[src/rtl/rx_hp_pkg.sv]
// Shared types and helpers for the huge-page address register block.
// Holds TLP fmt/type codes, decoder states and address-range helpers.
package rx_hp_pkg;

    localparam logic [6:0] MWR32 = 7'b10_00000;
    localparam logic [6:0] MWR64 = 7'b11_00000;

    typedef enum logic [2:0] {
        S_IDLE,
        S_HDR3,
        S_HDR4,
        S_DATA,
        S_DRAIN
    } rx_state_e;

    function automatic logic [31:0] byteswap32(input logic [31:0] d);
        return {d[7:0], d[15:8], d[23:16], d[31:24]};
    endfunction

    function automatic int offset_w(input int n);
        return $clog2(3 * n);
    endfunction

    // True when a write of one or two DWs at byte address a misses the map.
    function automatic logic range_bad(input logic [31:0] a,
                                       input logic        two,
                                       input int          n);
        int          ow;
        int          off;
        logic [31:0] mask;
        ow   = offset_w(n);
        mask = (32'd1 << ow) - 32'd1;
        off  = int'((a >> 2) & mask);
        return ((a >> (ow + 2)) != 32'd0) || ((off + int'(two)) >= 3 * n);
    endfunction

endpackage

[src/rtl/rx_hp_addr_regs_decode.sv]
// Memory-write TLP parser: header decode, address staging, range checks.
// Emits a combinational commit strobe on the accepted, clean EOF beat.
module rx_mwr_decode
    import rx_hp_pkg::*;
#(
    parameter int NUM_PAGES = 4,
    parameter int BAR_IDX   = 2,
    parameter int OFFSET_W  = 4
) (
    input  logic                trn_clk,
    input  logic                reset_n,
    input  logic [63:0]         trn_rd,
    input  logic                trn_rsof_n,
    input  logic                trn_reof_n,
    input  logic                trn_rsrc_rdy_n,
    input  logic                trn_rsrc_dsc_n,
    input  logic [6:0]          trn_rbar_hit_n,
    input  logic                trn_rdst_rdy_n,
    output logic                cmt_vld,
    output logic [OFFSET_W-1:0] cmt_off,
    output logic                cmt_two,
    output logic [31:0]         cmt_d0,
    output logic [31:0]         cmt_d1,
    output logic                wr_err
);

    rx_state_e   state;
    logic        two_q;
    logic        is4_q;
    logic [31:0] addr_q;
    logic [31:0] d0_q;

    logic        acc;
    logic        sof;
    logic        eof;
    logic        dsc;
    logic [31:0] hi_dw;
    logic [31:0] lo_dw;
    logic [6:0]  hdr_ft;
    logic [9:0]  hdr_len;
    logic        hit;
    logic        is_mwr;
    logic        len_ok;
    logic        bad3;
    logic        bad4;

    assign acc     = !trn_rsrc_rdy_n && !trn_rdst_rdy_n;
    assign sof     = !trn_rsof_n;
    assign eof     = !trn_reof_n;
    assign dsc     = !trn_rsrc_dsc_n;
    assign hi_dw   = trn_rd[63:32];
    assign lo_dw   = trn_rd[31:0];
    assign hdr_ft  = hi_dw[30:24];
    assign hdr_len = hi_dw[9:0];
    assign hit     = !trn_rbar_hit_n[BAR_IDX];
    assign is_mwr  = (hdr_ft == MWR32) || (hdr_ft == MWR64);
    assign len_ok  = (hdr_len == 10'd1) || (hdr_len == 10'd2);
    assign bad3    = range_bad(hi_dw, two_q, NUM_PAGES);
    assign bad4    = (hi_dw != 32'd0) || range_bad(lo_dw, two_q, NUM_PAGES);

    // Commit strobe, offset and payload for the EOF beat being accepted
    always_comb begin
        cmt_vld = 1'b0;
        cmt_off = addr_q[OFFSET_W+1:2];
        cmt_two = two_q;
        cmt_d0  = d0_q;
        cmt_d1  = byteswap32(hi_dw);
        unique case (state)
            S_HDR3: begin
                if (acc && eof && !dsc && !two_q && !bad3) begin
                    cmt_vld = 1'b1;
                    cmt_off = hi_dw[OFFSET_W+1:2];
                    cmt_d0  = byteswap32(lo_dw);
                end
            end
            S_DATA: begin
                if (acc && eof && !dsc) begin
                    cmt_vld = 1'b1;
                    if (is4_q) begin
                        cmt_d0 = byteswap32(hi_dw);
                        cmt_d1 = byteswap32(lo_dw);
                    end
                end
            end
            default: ;
        endcase
    end

    // Parser FSM with staging registers and the registered drop pulse
    always_ff @(posedge trn_clk or negedge reset_n) begin
        if (!reset_n) begin
            state  <= S_IDLE;
            two_q  <= 1'b0;
            is4_q  <= 1'b0;
            addr_q <= '0;
            d0_q   <= '0;
            wr_err <= 1'b0;
        end else begin
            wr_err <= 1'b0;
            if (acc) begin
                unique case (state)
                    S_IDLE: begin
                        if (sof) begin
                            if (hit && is_mwr) begin
                                if (!len_ok || dsc || eof) begin
                                    wr_err <= 1'b1;
                                    state  <= eof ? S_IDLE : S_DRAIN;
                                end else begin
                                    two_q <= (hdr_len == 10'd2);
                                    is4_q <= (hdr_ft == MWR64);
                                    state <= (hdr_ft == MWR64) ? S_HDR4
                                                               : S_HDR3;
                                end
                            end else if (!eof) begin
                                state <= S_DRAIN;
                            end
                        end
                    end
                    S_HDR3: begin
                        addr_q <= hi_dw;
                        d0_q   <= byteswap32(lo_dw);
                        if (dsc || bad3 || (eof == two_q)) begin
                            wr_err <= 1'b1;
                            state  <= eof ? S_IDLE : S_DRAIN;
                        end else begin
                            state <= eof ? S_IDLE : S_DATA;
                        end
                    end
                    S_HDR4: begin
                        addr_q <= lo_dw;
                        if (dsc || bad4 || eof) begin
                            wr_err <= 1'b1;
                            state  <= eof ? S_IDLE : S_DRAIN;
                        end else begin
                            state <= S_DATA;
                        end
                    end
                    S_DATA: begin
                        if (dsc || !eof) begin
                            wr_err <= 1'b1;
                        end
                        state <= eof ? S_IDLE : S_DRAIN;
                    end
                    S_DRAIN: begin
                        if (eof) begin
                            state <= S_IDLE;
                        end
                    end
                    default: state <= S_IDLE;
                endcase
            end
        end
    end

endmodule

[src/rtl/rx_hp_addr_regs.sv]
// Huge-page address registers and ownership status fed by RX MWr TLPs.
// Writes land on the EOF edge; doorbells hand pages to the DMA path.
module rx_hp_addr_regs
    import rx_hp_pkg::*;
#(
    parameter int NUM_PAGES = 4,
    parameter int BAR_IDX   = 2
) (
    input  logic                      trn_clk,
    input  logic                      reset_n,
    input  logic [63:0]               trn_rd,
    input  logic [7:0]                trn_rrem_n,
    input  logic                      trn_rsof_n,
    input  logic                      trn_reof_n,
    input  logic                      trn_rsrc_rdy_n,
    input  logic                      trn_rsrc_dsc_n,
    input  logic [6:0]                trn_rbar_hit_n,
    input  logic                      trn_rdst_rdy_n,
    output logic [64*NUM_PAGES-1:0]   hp_addr,
    output logic [NUM_PAGES-1:0]      hp_status,
    input  logic [NUM_PAGES-1:0]      hp_free,
    output logic                      hp_wr_err
);

    localparam int OFFSET_W = offset_w(NUM_PAGES);

    logic                    cmt_vld;
    logic [OFFSET_W-1:0]     cmt_off;
    logic                    cmt_two;
    logic [31:0]             cmt_d0;
    logic [31:0]             cmt_d1;
    logic [64*NUM_PAGES-1:0] addr_nxt;
    logic [NUM_PAGES-1:0]    stat_nxt;
    int                      dw_off;
    logic [31:0]             dw_val;

    rx_mwr_decode #(
        .NUM_PAGES (NUM_PAGES),
        .BAR_IDX   (BAR_IDX),
        .OFFSET_W  (OFFSET_W)
    ) u_dec (
        .trn_clk        (trn_clk),
        .reset_n        (reset_n),
        .trn_rd         (trn_rd),
        .trn_rsof_n     (trn_rsof_n),
        .trn_reof_n     (trn_reof_n),
        .trn_rsrc_rdy_n (trn_rsrc_rdy_n),
        .trn_rsrc_dsc_n (trn_rsrc_dsc_n),
        .trn_rbar_hit_n (trn_rbar_hit_n),
        .trn_rdst_rdy_n (trn_rdst_rdy_n),
        .cmt_vld        (cmt_vld),
        .cmt_off        (cmt_off),
        .cmt_two        (cmt_two),
        .cmt_d0         (cmt_d0),
        .cmt_d1         (cmt_d1),
        .wr_err         (hp_wr_err)
    );

    // Decode committed DWs into address halves or doorbells; set beats free
    always_comb begin
        addr_nxt = hp_addr;
        stat_nxt = hp_status & ~hp_free;
        dw_off   = 0;
        dw_val   = '0;
        if (cmt_vld) begin
            for (int k = 0; k < 2; k++) begin
                if (k == 0 || cmt_two) begin
                    dw_off = int'(cmt_off) + k;
                    dw_val = (k == 0) ? cmt_d0 : cmt_d1;
                    for (int i = 0; i < NUM_PAGES; i++) begin
                        if (dw_off == 2 * i) begin
                            addr_nxt[64*i +: 32] = dw_val;
                        end
                        if (dw_off == 2 * i + 1) begin
                            addr_nxt[64*i+32 +: 32] = dw_val;
                        end
                        if (dw_off == 2 * NUM_PAGES + i) begin
                            stat_nxt[i] = 1'b1;
                        end
                    end
                end
            end
        end
    end

    // Register file and page ownership state
    always_ff @(posedge trn_clk or negedge reset_n) begin
        if (!reset_n) begin
            hp_addr   <= '0;
            hp_status <= '0;
        end else begin
            hp_addr   <= addr_nxt;
            hp_status <= stat_nxt;
        end
    end

endmodule

[config.mk]
export PLATFORM = asap7
export DESIGN_NAME = rx_hp_addr_regs
export DESIGN_NICKNAME = d
export VERILOG_FILES = /design/src/rtl/rx_hp_pkg.sv /design/src/rtl/rx_hp_addr_regs_decode.sv /design/src/rtl/rx_hp_addr_regs.sv
export SDC_FILE = /design/constraint.sdc
export NUM_CORES = 1
export LEC_CHECK = 0
export BUFFER_PORTS_ARGS = -buffer_cell BUFx3_ASAP7_75t_R
export CORE_MARGIN = 3
export CORE_UTILIZATION = 55
export CORNER = WC
export DETAILED_ROUTE_END_ITERATION = 8
export PLACE_DENSITY = 0.8
export SLEW_MARGIN = 20
export SYNTH_ARGS = -nofsm -noshare
export SYNTH_HDL_FRONTEND = slang
export SYNTH_HIERARCHICAL = 1
export SYNTH_MINIMUM_KEEP_SIZE = 0
export SYNTH_SLANG_ARGS = --single-unit
[constraint.sdc]
# times in ps, capacitances in fF
create_clock -name trn_clk -period 1005 [get_ports trn_clk]
set_input_delay 100.5 -clock trn_clk [delete_from_list [all_inputs] [get_ports trn_clk]]
set_output_delay 100.5 -clock trn_clk [all_outputs]
set_load 2 [all_outputs]
[asap7_excerpts/config.mk]
# From asap7/config.mk (excerpt)
# The design's config.mk overrides what is set with ?=.
export DONT_USE_CELLS          = *x1p*_ASAP7* *xp*_ASAP7*
export DONT_USE_CELLS          += SDF* ICG*
export IO_PLACER_H             ?= M4
export IO_PLACER_V             ?= M5
export PLACE_DENSITY ?= 0.60
export MIN_ROUTING_LAYER       ?= M2
export MIN_CLK_ROUTING_LAYER   ?= M4
export MAX_ROUTING_LAYER       ?= M7
[asap7_excerpts/tech.lef]
# From asap7/lef/asap7_tech_1x_201209.lef (excerpt)
LAYER M2
  TYPE ROUTING ;
  DIRECTION HORIZONTAL ;
  WIDTH 0.018 ;
  PITCH 0.045 0.036 ;
END M2
LAYER M3
  TYPE ROUTING ;
  DIRECTION VERTICAL ;
  PITCH 0.036 ;
  WIDTH 0.018 ;
END M3
LAYER M4
  TYPE ROUTING ;
  DIRECTION HORIZONTAL ;
  PITCH 0.048 ;
  WIDTH 0.024 ;
END M4
LAYER M5
  TYPE ROUTING ;
  DIRECTION VERTICAL ;
  PITCH 0.048 ;
  WIDTH 0.024 ;
END M5
LAYER M6
  TYPE ROUTING ;
  DIRECTION HORIZONTAL ;
  PITCH 0.064 ;
  WIDTH 0.032 ;
END M6
LAYER M7
  TYPE ROUTING ;
  DIRECTION VERTICAL ;
  PITCH 0.064 ;
  WIDTH 0.032 ;
  TYPE ROUTING ;
  DIRECTION VERTICAL ;
END M7
# From asap7/lef/asap7sc7p5t_28_R_1x_220121a.lef (excerpt)
SITE asap7sc7p5t
  CLASS CORE ;
  SIZE 0.054 BY 0.270 ;
END asap7sc7p5t
[asap7_excerpts/setRC.tcl]
# From asap7/setRC.tcl (excerpt)
# Resistance in kohm and capacitance in fF, per um of wire. Final timing uses extracted values instead.
set_layer_rc -layer M2 -resistance 4.62311E-02 -capacitance 1.84542E-01
set_layer_rc -layer M3 -resistance 3.63251E-02 -capacitance 1.53955E-01
set_layer_rc -layer M4 -resistance 2.03083E-02 -capacitance 1.89434E-01
set_layer_rc -layer M5 -resistance 1.93005E-02 -capacitance 1.71593E-01
set_layer_rc -layer M6 -resistance 1.18619E-02 -capacitance 1.76146E-01
set_layer_rc -layer M7 -resistance 1.25311E-02 -capacitance 1.47030E-01
set_wire_rc -signal -resistance 3.23151E-02 -capacitance 1.73323E-01
set_wire_rc -clock -resistance 5.13971E-02 -capacitance 1.44549E-01
[asap7_excerpts/cells.lib]
/* An excerpt, not the whole library; the values are those that the flow read. It holds, for a
   selection of cell families, the type with the most instances after synthesis (run 1). It also
   covers part of the worst setup path after synthesis (run 1). Delay tables are given for some arcs
   of that path. The other tables are samples, cut to their first index points. Units and nominal
   conditions, the same in each file, are given once. Other cells, attributes and tables are
   omitted. */
/* asap7/lib/NLDM/asap7sc7p5t_INVBUF_RVT_SS_nldm_220122.lib.gz */
library (asap7sc7p5t_INVBUF_RVT_SS_nldm_211120) {
  delay_model : table_lookup;
  capacitive_load_unit (1,ff);
  leakage_power_unit : "1pW";
  time_unit : "1ps";
  voltage_unit : "1V";
  input_threshold_pct_fall : 50;
  input_threshold_pct_rise : 50;
  nom_temperature : 100;
  nom_voltage : 0.63;
  output_threshold_pct_fall : 50;
  output_threshold_pct_rise : 50;
  slew_lower_threshold_pct_fall : 10;
  slew_lower_threshold_pct_rise : 10;
  slew_upper_threshold_pct_fall : 90;
  slew_upper_threshold_pct_rise : 90;
  operating_conditions (PVT_0P63V_100C) {
    process : 1;
    temperature : 100;
    voltage : 0.63;
  }
  lu_table_template (delay_template_7x7_x1) {
    variable_1 : input_net_transition;
    variable_2 : total_output_net_capacitance;
  }
  cell (INVx1_ASAP7_75t_R) {
    area : 0.04374;
    leakage_power () {
      value : 707.158;
    }
    pin (Y) {
      direction : output;
      function : "!A";
      max_capacitance : 46.08;
      timing () {
        related_pin : "A";
        timing_sense : negative_unate;
        timing_type : combinational;
        cell_fall (delay_template_7x7_x1) {
          index_1 ("5, 10, 20, 40, 80, 160, 320");
          index_2 ("0.72, 1.44, 2.88, 5.76, 11.52, 23.04, 46.08");
          values ( \
            "8.10077, 11.6397, 18.61, 32.5206, 60.4052, 116.053, 227.272", \
            "10.0385, 13.475, 20.5114, 34.4091, 62.2385, 117.783, 229.035", \
            "13.3213, 17.2632, 24.2587, 38.2193, 66.037, 121.527, 232.688", \
            "17.9629, 23.5335, 31.9242, 45.8725, 73.6283, 129.002, 240.03", \
            "24.2246, 32.2549, 44.0278, 61.344, 89.3587, 144.255, 254.776", \
            "32.7812, 43.8698, 60.0924, 84.6722, 119.795, 176.055, 286.655", \
            "43.8774, 59.4999, 82.2933, 116.631, 166.354, 236.966, 349.355" \
          );
        }
      }
    }
    pin (A) {
      direction : input;
      capacitance : 0.578766;
    }
  }
}
/* asap7/lib/NLDM/asap7sc7p5t_OA_RVT_SS_nldm_211120.lib.gz */
library (asap7sc7p5t_OA_RVT_SS_nldm_211120) {
  power_lut_template (power_template_7x7_x1) {
    variable_1 : input_transition_time;
    variable_2 : total_output_net_capacitance;
  }
  cell (OA21x2_ASAP7_75t_R) {
    area : 0.10206;
    leakage_power () {
      value : 2495.68;
    }
    pin (Y) {
      direction : output;
      function : "(A1 * B) + (A2 * B)";
      max_capacitance : 92.16;
      internal_power () {
        related_pin : "B";
        when : "(!A1 * A2)";
        rise_power (power_template_7x7_x1) {
          index_1 ("5, 10");
          index_2 ("1.44, 2.88, 5.76");
          values ( \
            "0.137654, 0.143701, 0.149335", \
            "0.135728, 0.141562, 0.147293" \
          );
        }
      }
    }
    pin (A1) {
      direction : input;
      capacitance : 0.513005;
    }
    pin (A2) {
      direction : input;
      capacitance : 0.542924;
    }
    pin (B) {
      direction : input;
      capacitance : 0.531608;
    }
  }
}
/* asap7/lib/NLDM/asap7sc7p5t_SEQ_RVT_SS_nldm_220123.lib */
library (asap7sc7p5t_SEQ_RVT_SS_nldm_220123) {
  power_lut_template (passive_power_template_7x1) {
    variable_1 : input_transition_time;
  }
  cell (DFFASRHQNx1_ASAP7_75t_R) {
    area : 0.37908;
    leakage_power () {
      value : 4004.39;
    }
    pin (QN) {
      direction : output;
      function : "IQN";
      max_capacitance : 46.08;
    }
    pin (CLK) {
      direction : input;
      capacitance : 0.433982;
      internal_power () {
        when : "(!D * !RESETN * !SETN * !QN)";
        rise_power (passive_power_template_7x1) {
          index_1 ("5, 10, 20");
          values ( \
            "0.212268, 0.210696, 0.208206" \
          );
        }
      }
    }
    pin (D) {
      direction : input;
      capacitance : 0.527811;
    }
    pin (RESETN) {
      direction : input;
      capacitance : 0.704025;
    }
    pin (SETN) {
      direction : input;
      capacitance : 1.02641;
    }
    ff (IQN,IQNN) {
      clear : "!SETN";
      clocked_on : "CLK";
      next_state : "!D";
      preset : "!RESETN";
    }
  }
}
/* asap7/lib/NLDM/asap7sc7p5t_SIMPLE_RVT_SS_nldm_211120.lib.gz */
library (asap7sc7p5t_SIMPLE_RVT_SS_nldm_211120) {
  lu_table_template (delay_template_7x7_x1) {
    variable_1 : input_net_transition;
    variable_2 : total_output_net_capacitance;
  }
  cell (OR5x1_ASAP7_75t_R) {
    area : 0.11664;
    pin (Y) {
      direction : output;
      function : "(A) + (B) + (C) + (D) + (E)";
      max_capacitance : 46.08;
      timing () {
        related_pin : "D";
        timing_sense : positive_unate;
        timing_type : combinational;
        cell_fall (delay_template_7x7_x1) {
          index_1 ("5, 10, 20, 40, 80, 160, 320");
          index_2 ("0.72, 1.44, 2.88, 5.76, 11.52, 23.04, 46.08");
          values ( \
            "69.546, 76.6316, 87.8139, 105.88, 136.812, 193.92, 305.612", \
            "70.6704, 77.7571, 88.9359, 107.023, 137.926, 195.044, 306.767", \
            "72.6214, 79.7066, 90.896, 108.955, 139.894, 196.992, 308.696", \
            "75.9131, 82.9926, 94.1743, 112.245, 143.154, 200.287, 311.997", \
            "81.584, 88.6694, 99.8168, 117.873, 148.839, 205.947, 317.661", \
            "89.0666, 96.4455, 108.16, 126.682, 158.154, 215.469, 327.197", \
            "99.0578, 106.962, 119.133, 138.457, 170.528, 228.652, 341.015" \
          );
        }
      }
    }
    pin (A) {
      direction : input;
      capacitance : 0.483058;
    }
    pin (B) {
      direction : input;
      capacitance : 0.434739;
    }
    pin (C) {
      direction : input;
      capacitance : 0.433194;
    }
    pin (D) {
      direction : input;
      capacitance : 0.434474;
    }
    pin (E) {
      direction : input;
      capacitance : 0.47167;
    }
  }
}
Word-level counts from Yosys, hierarchy flattened

Index checks and enable logic that the tools add are counted.

Register bits: 304
Input bits: 90
Output and inout port bits: 261
Logic and storage cells: 147

Add/subtract/negate cells: 3
Order comparisons: 2
Equal/unequal tests: 34
Muxes and demuxes: 59
Bitwise operators: 4
Reduce and logical (&&, ||, !) cells: 37

Operator list:

| operator                                                                | number |
|---|---|
| 32-bit two-way mux                                                      | 22 |
| 256-bit two-way mux                                                     | 1 |
| 32-bit nonzero test                                                     | 3 |
| 32-bit by 5-bit >= comparator with 1-bit output (second input constant) | 2 |
| 32-bit zero test                                                        | 2 |
| 32-bit case mux with 2 select lines                                     | 1 |
| 4-bit equality test (second input constant)                             | 8 |
| 3-bit two-way mux                                                       | 8 |
| 5-bit by 3-bit equality test with 1-bit output (second input constant)  | 4 |
| 5-bit by 4-bit equality test with 1-bit output (second input constant)  | 4 |
| 1-bit two-way mux                                                       | 17 |
| 4-bit two-way mux                                                       | 4 |
| 3-bit case mux with 5 select lines                                      | 1 |
| 7-bit equality test (second input constant)                             | 2 |
| 1-bit logical OR                                                        | 12 |
| 6-bit case mux with 2 select lines                                      | 1 |
| 4-bit by 1-bit adder with 5-bit output                                  | 2 |
| 10-bit by 1-bit equality test with 1-bit output (second input constant) | 1 |
| 10-bit by 2-bit equality test with 1-bit output (second input constant) | 1 |
| 5-bit by 2-bit equality test with 1-bit output (second input constant)  | 2 |
| 4-bit by 3-bit equality test with 1-bit output (second input constant)  | 2 |
| 1-bit zero test                                                         | 8 |
| 3-bit by 2-bit equality test with 1-bit output (second input constant)  | 2 |
| 1-bit logical AND                                                       | 6 |
| other kinds (19)                                                        | 23 |

Logic depth before layout (Yosys ltp)

Gate-level depths: netlist (run 1).

Depth after elaboration: 13
Depth in mapped cells: 15
Depth with buffers taken out: 11

Hierarchy

Netlist (run 1), hierarchy kept.

By module, submodules not included:

| module          | instances | cells each | area an instance (um2) | sequential area each (um2) |
|---|---|---|---|---|
| rx_hp_addr_regs | 1         | 1221       | 190.211                | 98.561 |
| rx_mwr_decode   | 1         | 381        | 47.414                 | 15.921 |

Least setup slack after synthesis (run 1)

OpenSTA, ideal clock, no wires.

Kind: input-to-reg
From: in trn_rd[60]
To: reg hp_addr[66]
Library setup time: 34.1 ps
Arrival: 788.6 ps
Data required time: 970.9 ps
Slack: 182.3 ps
Stages on the path: 13
Buffers on the path: 2
Path through: OR5x2 -> OR3x1 -> OR5x1 -> OR3x1 -> NOR2x1 -> BUFx3 -> AO21x1 -> INVx1 -> OR3x1 -> NAND2x1 -> AND3x2 -> BUFx3 -> OA21x2

Cells in the longest elaborated chain, start to end: 10
Elaborated cells between the ends (all ways): 16
Those cells by class: 1 x add/sub; 2 x eq/ne; 9 x mux; 4 x reduce/logical

RTL lines:

| item                                                                                                     | line                                         | source |
|---|---|---|
| from (decl)                                                                                              | rx_hp_addr_regs.sv:11                        | `input logic [63:0] trn_rd,` |
| 32-bit nonzero test *                                                                                    | rx_hp_pkg.sv:34                              | `return ((a >> (ow + 2)) != 32'd0) \|\| ((off + int'(two)) >= 3 * n);` |
| 1-bit logical OR *                                                                                       | rx_hp_pkg.sv:34                              |  |
| 1-bit zero test *                                                                                        | rx_hp_addr_regs_decode.sv:70                 | `if (acc && eof && !dsc && !two_q && !bad3) begin` |
| 1-bit logical AND *                                                                                      | rx_hp_addr_regs_decode.sv:70                 |  |
| 4-bit two-way mux *                                                                                      | rx_hp_addr_regs_decode.sv:70                 |  |
| 4-bit two-way mux *                                                                                      | rx_hp_addr_regs_decode.sv:68                 | `unique case (state)` |
| named net cmt_off[0]                                                                                     | rx_hp_addr_regs.sv:28                        | `logic [OFFSET_W-1:0] cmt_off;` |
| 4-bit by 1-bit adder with 5-bit output or 4-bit by 3-bit equality test with 1-bit output (tied branches) | rx_hp_addr_regs.sv:68, rx_hp_addr_regs.sv:71 |  |
| 5-bit by 2-bit equality test with 1-bit output or 32-bit two-way mux (tied branches)                     | rx_hp_addr_regs.sv:71                        | `if (dw_off == 2 * i) begin` |
| 32-bit two-way mux                                                                                       | rx_hp_addr_regs.sv:71                        |  |
| 256-bit two-way mux *                                                                                    | rx_hp_addr_regs.sv:67                        | `if (k == 0 \|\| cmt_two) begin` |
| to (signal assigned)                                                                                     | rx_hp_addr_regs.sv:92                        | `hp_addr <= addr_nxt;` |
| to (decl)                                                                                                | rx_hp_addr_regs.sv:19                        | `output logic [64*NUM_PAGES-1:0] hp_addr,` |

Mark *: on every way through the listed nets, which the timed path passes. The rest lies on a longest branch.
A chain may end at the register's enable or synchronous reset.

Worst setup path after layout (run 1)

From: reg u_dec.two_q (netlist: u_dec/cmt_two)
To: reg hp_addr[52]

Cells in the longest elaborated chain, start to end: 11
Elaborated cells between the ends (all ways): 19
Those cells by class: 2 x add/sub; 1 x order compare; 2 x eq/ne; 9 x mux; 5 x reduce/logical

RTL lines:

| item                                                                                                     | line                                         | source |
|---|---|---|
| from (decl)                                                                                              | rx_hp_addr_regs_decode.sv:28                 | `logic two_q;` |
| from (signal assigned)                                                                                   | rx_hp_addr_regs_decode.sv:109                | `two_q <= (hdr_len == 10'd2);` |
| 4-bit by 1-bit adder with 5-bit output                                                                   | rx_hp_pkg.sv:34                              |  |
| 32-bit by 5-bit >= comparator with 1-bit output                                                          | rx_hp_pkg.sv:34                              |  |
| 1-bit logical OR                                                                                         | rx_hp_pkg.sv:34                              |  |
| 1-bit zero test                                                                                          | rx_hp_addr_regs_decode.sv:70                 |  |
| 1-bit logical AND *                                                                                      | rx_hp_addr_regs_decode.sv:70                 |  |
| 4-bit two-way mux *                                                                                      | rx_hp_addr_regs_decode.sv:70                 |  |
| 4-bit two-way mux *                                                                                      | rx_hp_addr_regs_decode.sv:68                 |  |
| named net cmt_off[1]                                                                                     | rx_hp_addr_regs.sv:28                        |  |
| 4-bit by 1-bit adder with 5-bit output or 4-bit by 2-bit equality test with 1-bit output (tied branches) | rx_hp_addr_regs.sv:68, rx_hp_addr_regs.sv:74 |  |
| 5-bit by 1-bit equality test with 1-bit output or 32-bit two-way mux (tied branches)                     | rx_hp_addr_regs.sv:74                        | `if (dw_off == 2 * i + 1) begin` |
| 32-bit two-way mux                                                                                       | rx_hp_addr_regs.sv:74                        |  |
| 256-bit two-way mux *                                                                                    | rx_hp_addr_regs.sv:67                        |  |

Marks and branches as above.

The excerpt's cells in the synthesized netlist (run 1)

Cells by type:

| library cell                  | number | area of all instances (um2) |
|---|---|---|
| INVx1                         | 321    | 14.041 |
| DFFASRHQNx1                   | 302    | 114.482 |
| OA21x2                        | 138    | 14.084 |
| OR5x1                         | 6      | 0.700 |
| types not in the excerpt (32) | 835    | 94.318 |
| all cells                     | 1602   | 237.625 |

Slew, load and delay along the worst setup path after synthesis (run 1)

OpenSTA, ideal clock, no wires.

Kind: input-to-reg
Arrival at the input port: 100.5 ps

Arcs:

| library cell | pins    | edge in and out | slew at the input (ps) | fanout | load (fF) | arc delay (ps) | arrival at the output (ps) |
|---|---|---|---|---|---|---|---|
| OR5x2        | E to Y  | fall to fall    | 0.0                    | 3      | 1.64      | 86.5           | 187.0 |
| OR3x1        | A to Y  | fall to fall    | 33.8                   | 1      | 0.43      | 44.9           | 231.8 |
| OR5x1        | D to Y  | fall to fall    | 16.1                   | 5      | 2.54      | 87.5           | 319.3 |
| OR3x1        | A to Y  | fall to fall    | 45.5                   | 2      | 1.48      | 55.9           | 375.2 |
| NOR2x1       | B to Y  | fall to rise    | 26.9                   | 10     | 5.25      | 47.9           | 423.2 |
| BUFx3        | A to Y  | rise to rise    | 81.0                   | 10     | 5.13      | 53.0           | 476.2 |
| AO21x1       | A2 to Y | rise to rise    | 32.4                   | 7      | 4.80      | 59.9           | 536.1 |
| INVx1        | A to Y  | rise to fall    | 73.6                   | 4      | 2.43      | 38.6           | 574.7 |
| OR3x1        | A to Y  | fall to fall    | 41.3                   | 3      | 1.98      | 58.0           | 632.7 |
| NAND2x1      | B to Y  | fall to rise    | 31.4                   | 3      | 1.41      | 26.2           | 658.8 |
| AND3x2       | B to Y  | rise to rise    | 33.1                   | 5      | 2.85      | 54.0           | 712.8 |
| BUFx3        | A to Y  | rise to rise    | 33.0                   | 10     | 5.43      | 41.2           | 754.0 |
| OA21x2       | A2 to Y | rise to rise    | 32.1                   | 1      | 0.53      | 34.6           | 788.6 |

Arrival: 788.6 ps
Data required time: 970.9 ps
Slack: 182.3 ps

==> reports/results.txt, run 1 <==
Slew margin rel. - 0.189
Clk buf depth - 3
Library cells used by synthesis - 36
Sequential area share after synthesis - 0.482
Final WL - 8070 um
Synthesis-stage register bit count - 302
Die height - 26.8 um
Setup violators final - 0
Cell Area, Synth - 238 um^2
Worst Path Arrival - 960 ps
Final nets - 2293
Vias in the first global route - 17.0k
Area taken by multi-input logic gates - 95.9 um^2
Antenna-violating nets left - 0
Switching Share - 0.383
Worst hold path class - in -> reg
Compound-Gate Fraction of Synth Area - 0.326
Reg area - 114 um^2
Syn Area/Cell - 0.148 um^2
Die area - 717 um^2
Combinational family with the most area after synthesis - compound AO/OA/AOI/OAI gates
Top cell type's share of synthesized area - 0.482
Cells after synthesis - 1602
Largest net degree at the start of global routing - 90
# DRC - 0
Status - finished, final reports clean
RSZ-0062 raised after global routing - false
WL/cell - 3.39 um
Post-synthesis xor/xnor area fraction - 0.00135
Commonest non-fill, non-tap cell in the layout - BUFx3
Leakage - 3230 nW
Pint - 760 uW
First-pass GRT wire length - 11300 um
Clock transition at path regs - 23 ps
Flop pwr share - 0.334
Area grow syn2layout - 21.6%
Cell area power density - 4280 nW/um^2
DR vias/cell - 8.51
Max-cap violations - 0
Drt pass-1 iters - 6
Synth area leader - DFFASRHQNx1
Combinational power share - 0.471
Starting density of the core - 0.558
Die Width - 26.8 um
Fin crit share - 0.844
Final Max Tran Viols - 0
Fmax - 1180 MHz
Core ar. - 426 um^2
Clock root cell - BUFx4
Warnings from Yosys - 33
Crit Path Category - reg -> reg
# H-tree levels - 2
Final worst slack - 157 ps
Fill count - 2174
Gr usage total - 0.129
Starting DRT DRC Count - 849
# port buffers - 336
Setup TNS - 0 ps
Final hold vios - 0
Post-synthesis simple-gate area fraction - 0.0763
Share of cells above drive strength 1 - 0.331
Top cells by area, synth - DFFASRHQNx1, AO221x1, OA21x2, INVx1, AO21x1
Max Clock Skew - 13.8 ps
Fin crit period - 848 ps
Sink Count - 302
CP max FO - 21
Sw power - 475 uW
Req. time, crit path - 1117 ps
Ports - 351
Crit end category - flop
Grt total ovfl - 0
CTS tree - built
Worst-case vdd ir drop - 1870 uV
Nature of the critical path startpoint - flop
Placement Setup Slack - 82.5 ps
Post-synthesis adder-cell area fraction - 0
Clock latency on the worst-skew pair - 153 ps
Hpwl dp - 5780 um
Total CTS buffers - 39
Via count - 20.3k
Most frequent cells in the layout - BUFx3, INVx1, DFFASRHQNx1, TIEHIx1, OA21x2
GPL Wtd Cong - 0.600
Antenna Cells - 0
Clock power share - 0.195
Rows - 76
Worst slew pin tran - 259 ps
## cells by family after synthesis
group / count (synthesis)
AO/OA/AOI/OAI: 622
XOR/XNOR: 2
buffers and inverters: 480
flip-flops: 302
other: 2
AND/OR/NAND/NOR: 194
## worst max-delay path: stages (launching register included)
cell,delay (ps)
DFFASRHQNx1,116
INVx1,69
AO21x1,50
AO21x1,43
OR4x2,81
AND2x2,36
AO21x1,40
BUFx2,58
NOR2x2,67
AND3x1,58
BUFx2,81
AO221x1,67
OA21x2,34
## per-layer routing
metal / track usage / vias up / routed length (um) / share of wire
M1: - / 6586 / - / -
M2: 0.276 / 10600 / 2160 / 0.27
M3: 0.250 / 2668 / 3670 / 0.45
M4: 0.0765 / 352 / 1870 / 0.23
M5: 0.0314 / 10 / 365 / 0.045
M6: 0.00161 / 0 / 16 / 0.0020
M7: 0 / - / 0 / 0
## Yosys cell counts (all sizes together)
master	count
AND2	51
AND3	48
AND4	3
AO21	112
AO22	42
AO221	129
AO222	32
AO32	32
AOI22	66
BUF	159
DFFASRHQN	302
INV	321
NAND2	19
NOR2	35
OA21	138
OA211	2
OA22	1
OAI21	2
OAI22	66
OR2	4
OR3	9
OR4	17
OR5	8
TIEHI	2
XNOR2	2
## path summary, 6_finish.rpt
kind	start	endpoint	slack, ps	cells after the start
hold / removal	hp_free[3]	hp_status[3]$_DFF_PN0_	13	4
max in group asynchronous	reset_n	hp_addr[154]$_DFFE_PN0P_	833	6
setup / recovery	u_dec/cmt_two$_DFFE_PN0P_	hp_addr[52]$_DFFE_PN0P_	157	12
setup reg to reg	u_dec/cmt_two$_DFFE_PN0P_	hp_addr[52]$_DFFE_PN0P_	157	12
hold reg to reg	hp_status[1]$_DFF_PN0_	hp_status[1]$_DFF_PN0_	82	1
min in group asynchronous	reset_n	hp_addr[225]$_DFFE_PN0P_	30	4
## stage by stage
step | area, um^2 | total power, mW | hold slack (ps) | utilization | instances
3_5_place_dp | 275 | 0.992 | 82.4 | 0.646 | 2266
3_3_place_gp | 275 | 0.984 | 81.6 | 0.645 | 2264
5_1_grt | 289 | 1.27 | 1.86 | 0.679 | 2381
4_1_cts | 288 | 1.23 | 0.272 | 0.676 | 2369
2_1_floorplan | 251 | 0.808 | 72.3 | - | 1902
6_report | 289 | 1.24 | 12.6 | 0.679 | 2381
## area by class of cell
class                           count  share of cell area
Clock inverter                      2            0.000606
Inverter                          321              0.0486
Sequential cell                   302               0.396
Multi-Input combinational cell    818               0.332
Clock buffer                       65              0.0334
Tap cell                          152              0.0153
Timing Repair Buffer              419               0.128
Tie cell                          302              0.0457
## state kept, by name (all words and copies together) (netlist names)
signal / cells
u_dec/state: 3
u_dec/wr_err: 1
u_dec/addr_q: 4
hp_addr: 256
u_dec/d0_q: 32
hp_status: 4
u_dec/cmt_two: 1
u_dec/is4_q: 1
## power groups by stage
stage	registers (mW)	clock network, mW	logic, mW
detailed placement	0.419	0	0.574
finish	0.414	0.241	0.583
global route	0.418	0.250	0.604
global placement	0.417	0	0.568
floorplan	0.412	0	0.396
CTS	0.413	0.240	0.578
## timing repair
action | CTS | global route
setup buffers | 0 | 0
endpoints found under the hold margin | 120 | 14
hold buffers | 36 | 10
endpoints found under the setup margin | 0 | 0
Power figures use the tool's default switching activity.
==> run 2, diff against run 1 <==
--- a/config.mk
+++ b/config.mk
@@ -5,12 +5,13 @@
 export SDC_FILE = /design/constraint.sdc
 export NUM_CORES = 1
 export LEC_CHECK = 0
+export ABC_AREA = 1
 export BUFFER_PORTS_ARGS = -buffer_cell BUFx3_ASAP7_75t_R
 export CORE_MARGIN = 3
-export CORE_UTILIZATION = 55
+export CORE_UTILIZATION = 53
 export CORNER = WC
 export DETAILED_ROUTE_END_ITERATION = 8
-export PLACE_DENSITY = 0.8
+export PLACE_DENSITY = 0.79
 export SLEW_MARGIN = 20
 export SYNTH_ARGS = -nofsm -noshare
 export SYNTH_HDL_FRONTEND = slang
==> constraint.sdc (replaced) <==
# times in ps, capacitances in fF
create_clock -name trn_clk -period 750 [get_ports trn_clk]
set_input_delay 75 -clock trn_clk [delete_from_list [all_inputs] [get_ports trn_clk]]
set_output_delay 75 -clock trn_clk [all_outputs]
set_load 2 [all_outputs]
==> reports/results.txt, run 2 <==
GPL Wtd Cong - 0.587
Top cell type's share of synthesized area - 0.366
Starting DRT DRC Count - 628
Fmax - 1380 MHz
Clock root cell - BUFx8
Crit Path Category - reg -> reg
Drt pass-1 iters - 4
Req. time, crit path - 837 ps
Final Max Tran Viols - 0
Fin crit share - 0.969
Worst hold start - hp_free[3]
Main synth FF type - DFFASRHQNx1
Post-synth top cells - AOI21x1, INVx1, NOR2x1
Warnings from Yosys - 33
DR vias/cell - 7.64
Final hold vios - 0
Hold slack - 6.85 ps
Ys async rst share - 1.00
Final WL - 8880 um
Leakage - 4210 nW
Fill count - 3041
Number of flip-flops in the largest register - 256
Synth area leader - DFFASRHQNx1
Crit path launch - u_dec/cmt_two$_DFFE_PN0P_
Worst-case vdd ir drop - 3370 uV
Cell with the most instances after synthesis - AOI21x1
Syn Area/Cell - 0.124 um^2
Setup violators final - 0
Vias in the first global route - 21.9k
Worst slew pin tran - 247 ps
Final nets - 3176
Die Width - 30.3 um
Cell area power density - 4880 nW/um^2
Core ar. - 583 um^2
Final core occ - 0.624
Area taken by multi-input logic gates - 162 um^2
Commonest non-fill, non-tap cell in the layout - AOI21x1
RSZ-0062 raised after global routing - false
Status - finished, final reports clean
Area grow syn2layout - 16.1%
Starting density of the core - 0.537
Clock transition at path regs - 23 ps
Antenna-violating nets left - 0
# H-tree levels - 1
Sink Count - 302
Hpwl dp - 6940 um
Sequential area share after synthesis - 0.366
Max-cap violations - 0
Die area - 918 um^2
Nature of the critical path startpoint - flop
# DRC - 0
RR Startpoint - u_dec/cmt_two$_DFFE_PN0P_
CP max FO - 32
Worst Path Arrival - 814 ps
Synthesis-stage register bit count - 302
WL M2 - 2980 um
# port buffers - 336
Reg area - 114 um^2
WL/cell - 2.71 um
Total CTS buffers - 19
Clk buf depth - 3
Post-CTS setup buffer count - 0
CTS tree - built
Final Power - 1.77 mW
Grt total ovfl - 0
Die height - 30.3 um
Largest net degree at the start of global routing - 65
Most frequent cells in the layout - AOI21x1, INVx1, BUFx3, NOR2x1
Top cells by area, synth - DFFASRHQNx1, AOI21x1, NOR2x1, INVx1, AO21x1
Fin crit period - 727 ps
WL M4 - 1360 um
Largest Register - hp_addr
Worst hold path class - in -> reg
Library cells used by synthesis - 29
Biggest regs - hp_addr (256), u_dec/d0_q (32)
Max Clock Skew - 12.3 ps
Antenna Cells - 0
Cell Area, Synth - 313 um^2
Cells after synthesis - 2517
Via count - 25.0k
M3 WL - 4170 um
Crit end category - flop
Clock latency on the worst-skew pair - 128 ps
Slew margin rel. - 0.229
Ports - 351
Share of cells above drive strength 1 - 0.218
First-pass GRT wire length - 13100 um
Inst Count DP - 3192
Rows - 89
Final Non-Filler Cells - 3276
Gr usage total - 0.111
[run 2: cell count changes after synthesis, sizes merged, moves of 66 or more]
cell   before  now
OAI22      66    0
INV       321  421
AOI21       0  493
NAND2      19   98
AOI22      66    0
AO221     129    0
OA21      138   67
NOR2       35  313
AO21      112  209
NAND3       0   73
[run 2: repair_timing]
action | in CTS | in global routing
hold endpoints to repair | 100 | 13
endpoints found under the setup margin | 0 | 111
hold buffers | 42 | 5
[run 2: cell type report]
type | instances | area share
tap | 178 | 0.0143
clock inverter | 6 | 0.00197
tie | 302 | 0.0363
multi-input combinational | 1571 | 0.445
clock buffer | 27 | 0.0197
timing repair buffer | 469 | 0.117
inverter | 421 | 0.0512
sequential | 302 | 0.315
[run 2: logic make-up after synthesis]
family | after synthesis | synth area share
AO/OA/AOI/OAI | 816 | 0.282
AND/OR/NAND/NOR | 755 | 0.234
buffers and inverters | 642 | 0.118
flip-flops | 302 | 0.366
other | 2 | 0.000279
[run 2: worst paths after layout]
| kind | to | slack [ps] | depth (start not counted) |
|---|---|---|---|
| max in group asynchronous | hp_addr[15]$_DFFE_PN0P_ | 603 | 6 |
| worst min register to register | hp_addr[163]$_DFFE_PN0P_ | 98 | 3 |
| worst max-delay path | hp_addr[144]$_DFFE_PN0P_ | 23 | 15 |
| worst max register to register | hp_addr[144]$_DFFE_PN0P_ | 23 | 15 |
| worst min-delay path | hp_status[3]$_DFF_PN0_ | 7 | 4 |
| min in group asynchronous | hp_addr[247]$_DFFE_PN0P_ | 21 | 4 |
[run 2: layer usage]
| layer | part of all wire | global-route usage |
|---|---|---|
| M5 | 0.040 | 0.0253 |
| M6 | 0.00090 | 0 |
| M2 | 0.34 | 0.250 |
| M3 | 0.47 | 0.218 |
| M7 | 0 | 0 |
| M4 | 0.15 | 0.0489 |
[run 2: per-stage QoR]
step	worst slack [ps]	area (um^2)	TNS (ps)
finish	23.1	363	0
global route	5.83	363	0
CTS	7.71	362	0
detailed placement	-10.2	351	-108
global placement	5.89	351	0
floorplan	29.9	326	0
[run 2: power breakdown]
part / leakage, nW / internal, mW / switching [mW]
Sequential: 657 / 0.409 / 0.0495
Combinational: 3390 / 0.360 / 0.651
Clock: 161 / 0.160 / 0.139
Total: 4210 / 0.928 / 0.840
[run 2: worst max-delay path, stage by stage, from the launching register on]
cell and delay, ps:
DFFASRHQNx1 109, INVx4 18, NAND2x1 13, OA21x2 38, OAI21x1 28, OR2x2 62, NOR2x2 35, AO21x1 46
NAND2x1 34, BUFx2 59, AND2x2 52, NAND2x1 25, OAI21x1 32, BUFx10 64, AOI21x1 28, AOI21x1 26
==> run 3, diff against run 2 <==
--- a/config.mk
+++ b/config.mk
@@ -7,11 +7,14 @@
 export LEC_CHECK = 0
 export ABC_AREA = 1
 export BUFFER_PORTS_ARGS = -buffer_cell BUFx3_ASAP7_75t_R
+export CELL_PAD_IN_SITES_DETAIL_PLACEMENT = 1
+export CELL_PAD_IN_SITES_GLOBAL_PLACEMENT = 1
 export CORE_MARGIN = 3
-export CORE_UTILIZATION = 53
+export CORE_UTILIZATION = 42
 export CORNER = WC
 export DETAILED_ROUTE_END_ITERATION = 8
-export PLACE_DENSITY = 0.79
+export MAX_ROUTING_LAYER = M5
+export PLACE_DENSITY_LB_ADDON = 0.1
 export SLEW_MARGIN = 20
 export SYNTH_ARGS = -nofsm -noshare
 export SYNTH_HDL_FRONTEND = slang
==> reports/results.txt, run 3 (synthesis results as in run 2) <==
Die height - 33.3 um
Flop pwr share - 0.256
Slowest Stage Delay on Critical Path - 117 ps
Slew margin rel. - 0.240
Status - finished, final reports clean
RR Startpoint - u_dec/state[0]$_DFFE_PN0P_
Cells on worst reg2reg path - 12
# DRC - 0
Starting density of the core - 0.425
Most frequent cells in the layout - AOI21x1, INVx1, BUFx3, NOR2x1
Max Clock Skew - 12.6 ps
GPL Wtd Cong - 0.641
M3 WL - 4660 um
Max-cap violations - 0
Final Max Tran Viols - 0
Post-CTS setup buffer count - 0
Final nets - 3221
Clock transition at path regs - 22 ps
Biggest regs - hp_addr (256), u_dec/d0_q (32)
Clock root cell - BUFx8
Area grow syn2layout - 18.1%
Design area - 370 um^2
Share of cells above drive strength 1 - 0.228
Req. time, crit path - 845 ps
# port buffers - 336
Starting DRT DRC Count - 386
Via count - 25.0k
Antenna Cells - 0
Worst Path Arrival - 817 ps
Combinational power share - 0.575
Sw power - 856 uW
Setup violators final - 0
Number of flip-flops in the largest register - 256
Clock latency on the worst-skew pair - 132 ps
CTS tree - built
# H-tree levels - 1
CP Cell Sequence - INVx1 > AND3x1 > INVx3 > OR4x1 > NAND2x1 > BUFx3 > AND2x2 > NAND2x1 > OAI21x1 > BUFx6f > AOI21x1 > AOI21x1
CP max FO - 32
Total CTS buffers - 20
Crit end category - flop
Clk buf depth - 3
WL M4 - 993 um
Minimum setup slack among reg-to-reg paths - 28 ps
Switching Share - 0.474
Hold Path End - u_dec/d0_q[22]$_DFFE_PN0P_
Setup TNS - 0 ps
DP Area - 355 um^2
Die Width - 33.3 um
Largest net degree at the start of global routing - 79
Reg2reg end - hp_addr[144]$_DFFE_PN0P_
Core ar. - 736 um^2
Worst Hold Depth - 3
Rows - 100
Sink Count - 302
Ports - 351
Fill count - 5240
Pint - 947 uW
RSZ-0062 raised after global routing - false
Crit Path Category - reg -> reg
DR vias/cell - 7.37
Nature of the critical path startpoint - flop
Commonest non-fill, non-tap cell in the layout - AOI21x1
Hpwl dp - 7730 um
Worst slew pin tran - 243 ps
Reg area - 114 um^2
WL M2 - 3970 um
Antenna-violating nets left - 0
Vias in the first global route - 22.6k
Cell area power density - 4890 nW/um^2
Fin crit period - 722 ps
First-pass GRT wire length - 14400 um
Fmax - 1380 MHz
Leakage - 4310 nW
Worst hold start - trn_rd[14]
Clock power share - 0.169
Area taken by multi-input logic gates - 162 um^2
Largest Register - hp_addr
Worst hold path class - in -> reg
Final hold vios - 0
Gr usage total - 0.135
WL/cell - 2.93 um
Grt total ovfl - 0
Final WL - 9950 um
Crit path launch - u_dec/state[0]$_DFFE_PN0P_
Worst path slowest cell - DFFASRHQNx1
Die area - 1110 um^2
Fin crit share - 0.963
Worst-case vdd ir drop - 2520 uV
Drt pass-1 iters - 4
==> run 3: what timing repair did <==
action	in CTS	in global routing
endpoints found under the setup margin	0	3
hold buffers	65	3
endpoints found under the hold margin	85	7
==> run 3: metal layers <==
layer  share of wire  up-vias  global-route usage
M4              0.10      238              0.0332
M2              0.40    14200               0.247
M1                 -     8998                   -
M7                 0        -                   -
M3              0.47     1528               0.204
M6                 0        0                   -
M5             0.033        0              0.0195
==> run 3: final cells by class <==
type / count / area share
Clock inverter: 2 / 0.000513
Timing Repair Buffer: 513 / 0.126
Multi-Input combinational cell: 1571 / 0.437
Tap cell: 251 / 0.0198
Inverter: 421 / 0.0504
Tie cell: 302 / 0.0357
Sequential cell: 302 / 0.310
Clock buffer: 30 / 0.0207
==> run 3: power groups by stage <==
| stage | clock (mW) | sequential, mW | combinational (mW) |
|---|---|---|---|
| after floorplan | 0 | 0.458 | 0.808 |
| after global placement | 0 | 0.467 | 1.02 |
| final | 0.306 | 0.462 | 1.04 |
| after global routing | 0.321 | 0.467 | 1.09 |
| after CTS | 0.309 | 0.462 | 1.04 |
| after detailed placement | 0 | 0.469 | 1.03 |
==> run 3: through the flow <==
step | hold slack [ps] | instances | total power [mW] | setup slack [ps] | utilization
2_1_floorplan | 46.8 | 2817 | 1.27 | 29.9 | -
3_3_place_gp | 78.3 | 3288 | 1.49 | 17.9 | 0.483
4_1_cts | 0.121 | 3385 | 1.81 | 22.7 | 0.500
6_report | 8.50 | 3392 | 1.81 | 27.8 | 0.502
3_5_place_dp | 77.8 | 3288 | 1.50 | 5.56 | 0.483
5_1_grt | 0.151 | 3392 | 1.88 | 5.59 | 0.502
==> run 3: worst max-delay path: cells and delay by family, from the launching register on <==
kind | cells | cell delay [ps]
AOI/OAI and AO/OA | 3 | 90
and+or+nand+nor | 5 | 258
DFF | 1 | 117
buffers and inverters | 4 | 204
==> run 3: worst max path at each step <==
stage	to	slack [ps]	cells after the start
floorplan	hp_addr[100]$_DFFE_PN0P_	30	15
finish	hp_addr[144]$_DFFE_PN0P_	28	12
detailed placement	hp_addr[250]$_DFFE_PN0P_	6	16
global route	hp_addr[233]$_DFFE_PN0P_	6	16
global placement	hp_addr[241]$_DFFE_PN0P_	18	16
CTS	hp_addr[231]$_DFFE_PN0P_	23	13
